--- config.mk ---
export PLATFORM = asap7
export DESIGN_NAME = csm_ctrl
export DESIGN_NICKNAME = d
export VERILOG_FILES = /design/src/rtl/csm_pkg.sv /design/src/rtl/csm_port_fsm.sv /design/src/rtl/csm_ctrl.sv
export SDC_FILE = /design/constraint.sdc
export NUM_CORES = 2
export LEC_CHECK = 0
export BUFFER_PORTS_ARGS = -buffer_cell BUFx2_ASAP7_75t_R
export CAP_MARGIN = 20
export CORE_ASPECT_RATIO = 1.5
export CORE_MARGIN = 1
export CORE_UTILIZATION = 42
export CORNER = TC
export DETAILED_ROUTE_END_ITERATION = 8
export GPL_ROUTABILITY_DRIVEN = 0
export RECOVER_POWER = 25
export SLEW_MARGIN = 20
export SYNTH_ARGS = -nofsm -noshare
export SYNTH_HDL_FRONTEND = slang
export SYNTH_HIERARCHICAL = 1
export SYNTH_MINIMUM_KEEP_SIZE = 0
export SYNTH_SLANG_ARGS = --single-unit
--- constraint.sdc ---
# times in ps, capacitances in fF
create_clock -name clk -period 1200 [get_ports clk]
set_input_delay 120 -clock clk [delete_from_list [all_inputs] [get_ports clk]]
set_output_delay 120 -clock clk [all_outputs]
set_load 1 [all_outputs]
--- src/rtl/csm_pkg.sv ---
// Shared types and defaults for the two-port shared-memory controller.
// Holds no logic of its own.
package csm_pkg;

    localparam int DATABITS_DEF = 8;
    localparam int ERRBITS_DEF  = 2;

    typedef enum logic [1:0] {
        ERR_OK      = 2'b00,
        ERR_LOCKED  = 2'b01,
        ERR_BAD_REL = 2'b10,
        ERR_PROTO   = 2'b11
    } err_t;

    typedef enum logic [1:0] {
        OWN_NONE = 2'd0,
        OWN_A    = 2'd1,
        OWN_B    = 2'd2
    } owner_t;

    typedef enum logic [2:0] {
        IDLE   = 3'd0,
        RD     = 3'd1,
        WD     = 3'd2,
        WSTALL = 3'd3,
        CTL    = 3'd4
    } port_state_t;

    typedef enum logic [1:0] {
        OP_HOLD  = 2'd0,
        OP_REL   = 2'd1,
        OP_PROTO = 2'd2
    } ctl_op_t;

    // A lock command is malformed if it asks for both operations or claims to be a write.
    function automatic ctl_op_t decode_ctl(input logic rw, input logic hold, input logic rel);
        if ((hold && rel) || rw)
            return OP_PROTO;
        else if (hold)
            return OP_HOLD;
        else
            return OP_REL;
    endfunction

endpackage

--- src/rtl/csm_port_fsm.sv ---
// Per-port command decode, address/op latch, ack/err/read-data registers. Latency: 2 edges accept-to-ack,
// 3 when a B write loses the write port. Backpressure: ack low while busy; enable ignored outside IDLE.
module csm_port_fsm
    import csm_pkg::*;
#(
    parameter bit STALL_EN = 1'b0,
    parameter int DATABITS = DATABITS_DEF
) (
    input  logic                clk,
    input  logic                reset,
    input  logic [DATABITS-1:0] in_ad,
    input  logic                rw,
    input  logic                enable,
    input  logic                hold,
    input  logic                rel,
    input  logic                locked,
    input  logic                stall,
    input  err_t                ctl_err,
    input  logic [DATABITS-1:0] rd_data,
    output logic                ack,
    output err_t                err,
    output logic [DATABITS-1:0] out_data,
    output port_state_t         state,
    output logic [DATABITS-1:0] addr,
    output ctl_op_t             op
);

    always_ff @(posedge clk) begin
        if (reset) begin
            state    <= IDLE;
            ack      <= 1'b1;
            err      <= ERR_OK;
            out_data <= '0;
            addr     <= '0;
            op       <= OP_PROTO;
        end else begin
            case (state)
                IDLE: begin
                    if (enable) begin
                        ack  <= 1'b0;
                        err  <= ERR_OK;
                        addr <= in_ad;
                        if (hold || rel) begin
                            op    <= decode_ctl(rw, hold, rel);
                            state <= CTL;
                        end else begin
                            state <= rw ? WD : RD;
                        end
                    end
                end
                RD: begin
                    state <= IDLE;
                    ack   <= 1'b1;
                    if (locked)
                        err <= ERR_LOCKED;
                    else
                        out_data <= rd_data;
                end
                WD: begin
                    // The data itself is captured by the top; this side only tracks the extra cycle.
                    if (STALL_EN && stall) begin
                        state <= WSTALL;
                    end else begin
                        state <= IDLE;
                        ack   <= 1'b1;
                        if (locked)
                            err <= ERR_LOCKED;
                    end
                end
                WSTALL: begin
                    state <= IDLE;
                    ack   <= 1'b1;
                end
                CTL: begin
                    state <= IDLE;
                    ack   <= 1'b1;
                    err   <= ctl_err;
                end
                default: begin
                    state <= IDLE;
                    ack   <= 1'b1;
                end
            endcase
        end
    end

endmodule

--- src/rtl/csm_ctrl.sv ---
// Two-port shared-memory controller: lock arbiter, A-priority write mux, memory with two read ports.
// Latency: 2 edges per command (B write +1 on collision). Backpressure: per-port ack low while busy.
module csm_ctrl
    import csm_pkg::*;
#(
    parameter int DATABITS = DATABITS_DEF,
    parameter int ERRBITS  = ERRBITS_DEF
) (
    input  logic                clk,
    input  logic                reset,
    input  logic [DATABITS-1:0] A_in_AD,
    input  logic                A_rw,
    input  logic                A_enable,
    input  logic                A_hold,
    input  logic                A_release,
    output logic                A_ack,
    output logic [ERRBITS-1:0]  A_err,
    output logic [DATABITS-1:0] A_out_data,
    input  logic [DATABITS-1:0] B_in_AD,
    input  logic                B_rw,
    input  logic                B_enable,
    input  logic                B_hold,
    input  logic                B_release,
    output logic                B_ack,
    output logic [ERRBITS-1:0]  B_err,
    output logic [DATABITS-1:0] B_out_data
);

    port_state_t         a_state, b_state;
    logic [DATABITS-1:0] a_addr, b_addr;
    ctl_op_t             a_op, b_op;
    err_t                a_err_q, b_err_q;
    err_t                a_ctl_err, b_ctl_err;
    owner_t              owner, owner_mid, owner_nxt;
    logic                a_locked, b_locked;
    logic                a_wr, b_wd_ok, b_stall;
    logic                we;
    logic [DATABITS-1:0] waddr, wdat, b_stall_dat;
    logic [DATABITS-1:0] a_rd_data, b_rd_data;
    logic [DATABITS-1:0] mem [2**DATABITS];

    assign a_locked = (owner == OWN_B);
    assign b_locked = (owner == OWN_A);

    // A's lock update is resolved first and B sees its result, so A wins simultaneous holds.
    always_comb begin
        owner_mid = owner;
        a_ctl_err = ERR_OK;
        b_ctl_err = ERR_OK;
        if (a_state == CTL) begin
            case (a_op)
                OP_HOLD: begin
                    if (owner != OWN_B) owner_mid = OWN_A;
                    else                a_ctl_err = ERR_LOCKED;
                end
                OP_REL: begin
                    if (owner == OWN_A) owner_mid = OWN_NONE;
                    else                a_ctl_err = ERR_BAD_REL;
                end
                default: a_ctl_err = ERR_PROTO;
            endcase
        end
        owner_nxt = owner_mid;
        if (b_state == CTL) begin
            case (b_op)
                OP_HOLD: begin
                    if (owner_mid != OWN_A) owner_nxt = OWN_B;
                    else                    b_ctl_err = ERR_LOCKED;
                end
                OP_REL: begin
                    if (owner_mid == OWN_B) owner_nxt = OWN_NONE;
                    else                    b_ctl_err = ERR_BAD_REL;
                end
                default: b_ctl_err = ERR_PROTO;
            endcase
        end
    end

    always_ff @(posedge clk) begin
        if (reset)
            owner <= OWN_NONE;
        else
            owner <= owner_nxt;
    end

    assign a_wr    = (a_state == WD) && !a_locked;
    assign b_wd_ok = (b_state == WD) && !b_locked;
    assign b_stall = b_wd_ok && a_wr;

    always_comb begin
        we    = 1'b0;
        waddr = a_addr;
        wdat  = A_in_AD;
        if (a_wr) begin
            we = 1'b1;
        end else if (b_state == WSTALL) begin
            we    = 1'b1;
            waddr = b_addr;
            wdat  = b_stall_dat;
        end else if (b_wd_ok) begin
            we    = 1'b1;
            waddr = b_addr;
            wdat  = B_in_AD;
        end
    end

    always_ff @(posedge clk) begin
        if (reset)
            b_stall_dat <= '0;
        else if (b_stall)
            b_stall_dat <= B_in_AD;
    end

    // Contents survive reset, but a write landing on a reset edge is dropped.
    always_ff @(posedge clk) begin
        if (we && !reset)
            mem[waddr] <= wdat;
    end

    assign a_rd_data = mem[a_addr];
    assign b_rd_data = mem[b_addr];

    csm_port_fsm #(.STALL_EN(1'b0), .DATABITS(DATABITS)) u_port_a (
        .clk      (clk),
        .reset    (reset),
        .in_ad    (A_in_AD),
        .rw       (A_rw),
        .enable   (A_enable),
        .hold     (A_hold),
        .rel      (A_release),
        .locked   (a_locked),
        .stall    (1'b0),
        .ctl_err  (a_ctl_err),
        .rd_data  (a_rd_data),
        .ack      (A_ack),
        .err      (a_err_q),
        .out_data (A_out_data),
        .state    (a_state),
        .addr     (a_addr),
        .op       (a_op)
    );

    csm_port_fsm #(.STALL_EN(1'b1), .DATABITS(DATABITS)) u_port_b (
        .clk      (clk),
        .reset    (reset),
        .in_ad    (B_in_AD),
        .rw       (B_rw),
        .enable   (B_enable),
        .hold     (B_hold),
        .rel      (B_release),
        .locked   (b_locked),
        .stall    (b_stall),
        .ctl_err  (b_ctl_err),
        .rd_data  (b_rd_data),
        .ack      (B_ack),
        .err      (b_err_q),
        .out_data (B_out_data),
        .state    (b_state),
        .addr     (b_addr),
        .op       (b_op)
    );

    assign A_err = a_err_q;
    assign B_err = b_err_q;

endmodule
==> results by group <==
Run status
  – Violations in the final reports: capacitance limit, slew limit
  – Status: complete, but fails checks

Die
  – Die Y: ~83 um
  – Number of I/O pins: between 40 and 50
  – Starting Density: 42.1%
  – Row Count: approximately 300
  – Die Width: ~56 um
  – CORE AREA: about 4300 um^2
  – DIE AREA: about 4600 um^2

Yosys
  – Synth Area per Inst: about 0.12 um^2
  – Sequential share of the synthesized area: between 30% and 40%
  – Yosys top cell area share: about 34%
  – Post-synth top flop: DFFHQNx1
  – Fraction of registers with async set/reset: 0%
  – Count of cell types in the netlist: 50
  – Synth Instances: between 15000 and 20000
  – Synth Register Bits: roughly 2100
  – Leading area contributor after synthesis: DFFHQNx1
  – Commonest cells in the netlist: NAND2x1 (2897), DFFHQNx1 (2106), AO21x1 (1808), OA21x2 (1693), OA211x2 (1589)
  – Yosys warns: 34
  – Synth top area cells: DFFHQNx1 (34%), NAND2x1 (14%), OA211x2 (10%)
  – Top-count cell post-synth: NAND2x1
  – Synthesized cell area: about 1800 um^2

Timing
  – Final min period: approximately 930 ps
  – Relative slew slack: -53.8%
  – RSZ-0062 raised after global routing: false
  – Period utilisation layout: between 70 and 80%
  – Final hold vios: 0
  – Slew Viols, Final: between 150 and 200
  – Fin Hold WS: 43.1 ps
  – Achievable frequency: 1080 MHz
  – Final Setup Violations: 0
  – Setup Skew: roughly 21 ps
  – Slew @ Worst Pin: around 490 ps
  – Fin Setup TNS: 0 ps

Drt
  – Routed Antenna Nets: 0
  – Detailed-route DRC error count: 0
  – Final WL: around 60 mm
  – 1st-pass router iterations: 6
  – Via/cell ratio: approximately 9.4
  – DRT iter0 DRCs: between 3000 and 4000
  – Wire per inst: approximately 4.0 um
  – Via Count: between 100k and 150k

Power and ir drop
  – Worst-case vdd ir drop: ~3100 uV
  – Leakage: about 1700 nW
  – Pwr dens: 2790 nW/um^2
  – Power Total: between 5 and 6 mW

Final layout
  – Fin util: between 40 and 50%
  – Diode count: 0
  – Fill cell count: around 22000
  – Area delta synth->final: 0.356%
  – Layout net count: 14332
  – Post-Layout Inst Area: ~1800 um^2
  – Layout cell share with drive strength beyond 1: 32.1%

Critical path
  – Worst Path Max Fanout: 54
  – Arrival @ worst endpoint: 1027 ps
  – Worst EP required: around 1300 ps
  – CP Cell Sequence: INVx4 -> BUFx2 -> AND4x1 -> OA21x2 -> AND3x1 -> BUFx3 -> NAND2x1 -> NAND2x1 -> OA21x2
  – Worst Setup Path Type: reg2reg
  – Slowest-stage cell, CP: AND3x1
  – Register-to-register setup slack: roughly 270 ps
  – Worst path max stage delay: between 200 and 250 ps
  – CP Capture Type: flip-flop
  – Reg2Reg Depth: 9
  – Startpoint types: flip-flop
  – Crit Reg-Reg Endpoint: mem[225][7]
  – FF-to-FF Start: u_port_b/addr[0]

CTS
  – Hold Buf Count CTS: 34
  – Post_cts resized: 0
  – Cts bufs inserted: between 100 and 150
  – Clock tree buffer depth: 3
  – # clock sinks: 2106
  – Root buf cell: BUFx16f
  – Number of buffers added for setup after CTS: 0
  – CTS tree: done
  – Number of H-tree levels: 3
  – Worst-path clk slew: 21 ps
  – Worst-skew pair later-pin latency: 126 ps

Min path
  – HP Class: in2reg
  – Worst Hold End: u_port_b/op[0]
  – Hold_sp: B_rw
  – Hold path depth: 4

Place
  – Post-DP Area: 1750 um^2
  – Number of port buffers: 47
  – Detail Placement HPWL: between 30 and 40 mm

Run
  – Max Cap Violations: 1

Global routing
  – Vias in the first global route: ~120k
  – GRT Util Overall: 15.0%
  – First-pass GRT wire length: 81.9 mm
  – Largest net degree at the start of global routing: 143
  – Grt ovf: 0
## placed cells by master (no fill, tap or decap), types with 27 or more instances in the layout
master | Yosys | routed
AOI21x1 | 97 | 97
BUFx6f | 85 | 58
OA211x2 | 1589 | 1589
BUFx24 | 0 | 144
OA33x2 | 45 | 45
AND3x1 | 582 | 584
BUFx2 | 1219 | 102
OA21x2 | 1693 | 1693
INVx1 | 1039 | 1020
NAND2x1 | 2897 | 2908
OR3x1 | 335 | 339
NAND2x2 | 47 | 36
INVx3 | 3 | 28
AND2x2 | 446 | 466
AO221x1 | 79 | 79
OR2x2 | 148 | 148
AND2x4 | 60 | 40
AO33x2 | 34 | 34
OAI21x1 | 46 | 46
AO32x1 | 32 | 32
AO21x1 | 1808 | 1808
NOR2x1 | 583 | 583
DFFHQNx1 | 2106 | 2106
OR4x1 | 78 | 79
BUFx3 | 172 | 122
BUFx10 | 0 | 43
OAI22x1 | 27 | 27
## power breakdown
| group | total, mW | internal (mW) | switching, mW |
|---|---|---|---|
| logic | 1.04 | 0.440 | 0.597 |
| registers | 2.13 | 2.09 | 0.0308 |
| clock network | 1.93 | 1.14 | 0.790 |
| total | 5.09 | 3.67 | 1.42 |
## flip-flops by register name (all words and copies together) (netlist names)
name	flops
u_port_a/err	2
mem	2048
u_port_a/ack	1
owner	2
u_port_b/op	2
u_port_b/addr	8
b_stall_dat	8
u_port_b/ack	1
u_port_a/op	2
u_port_a/state	3
u_port_a/out_data	8
u_port_b/out_data	8
u_port_b/state	3
u_port_b/err	2
u_port_a/addr	8
## layer usage
metal	share of wire (%)	routed length, um	up-vias	GRT usage [%]
M2	34	20500	81734	32.7
M3	51	30600	10196	32.5
M4	11	6870	977	3.48
M7	0.12	73	-	0.146
M5	3.9	2340	32	3.79
M1	-	-	50348	-
M6	0.051	31	10	0.0148
## worst max path at each step
stage	endpoint	start	slack, ps
6_report	mem[225][7]	u_port_b/addr[0]	272
5_1_grt	mem[33][4]	u_port_b/addr[0]	290
4_1_cts	mem[62][6]	u_port_a/state[2]	455
3_5_place_dp	u_port_a/out_data[5]	u_port_a/addr[2]	474
3_3_place_gp	u_port_a/out_data[5]	u_port_a/addr[2]	470
2_1_floorplan	mem[109][4]	u_port_a/state[2]	759
## critical path, delay by kind of cell, from the launching register on
family | cells | cell delay (ps)
DFF | 1 | 61
AOI/OAI and AO/OA | 2 | 63
buffers and inverters | 3 | 299
and+or+nand+nor | 4 | 388
## cell families (layout without fill, tap and decap cells)
group / after synthesis / count (layout) / synth area share, %
AOI/OAI and AO/OA: 5488 / 5488 / 31.3
xor gates and xnor gates: 3 / 3 / 0.0264
buffers and inverters: 2572 / 1563 / 9.27
DFF: 2106 / 2106 / 33.7
other: 1 / 0 / 0.00240
and+or+nand+nor: 5235 / 5235 / 25.7
## cell type report
class                   count  area [um^2]  area share [%]
clock buffers             168         60.5            3.31
clock inverters            30         3.76           0.206
inverters                1047         46.8            2.56
multi-input cells       10726         1040            56.7
flip-flops and latches   2106          614            33.6
well taps                 896         26.1            1.43
repair buffers            318         40.4            2.21
## per-stage QoR
stage,std cells,worst slack (ps)
floorplan,15404,759
global placement,15034,470
detailed placement,15036,474
CTS,15268,455
global route,15291,290
finish,15291,272
Note: power is estimated with default switching activity, not from simulation.
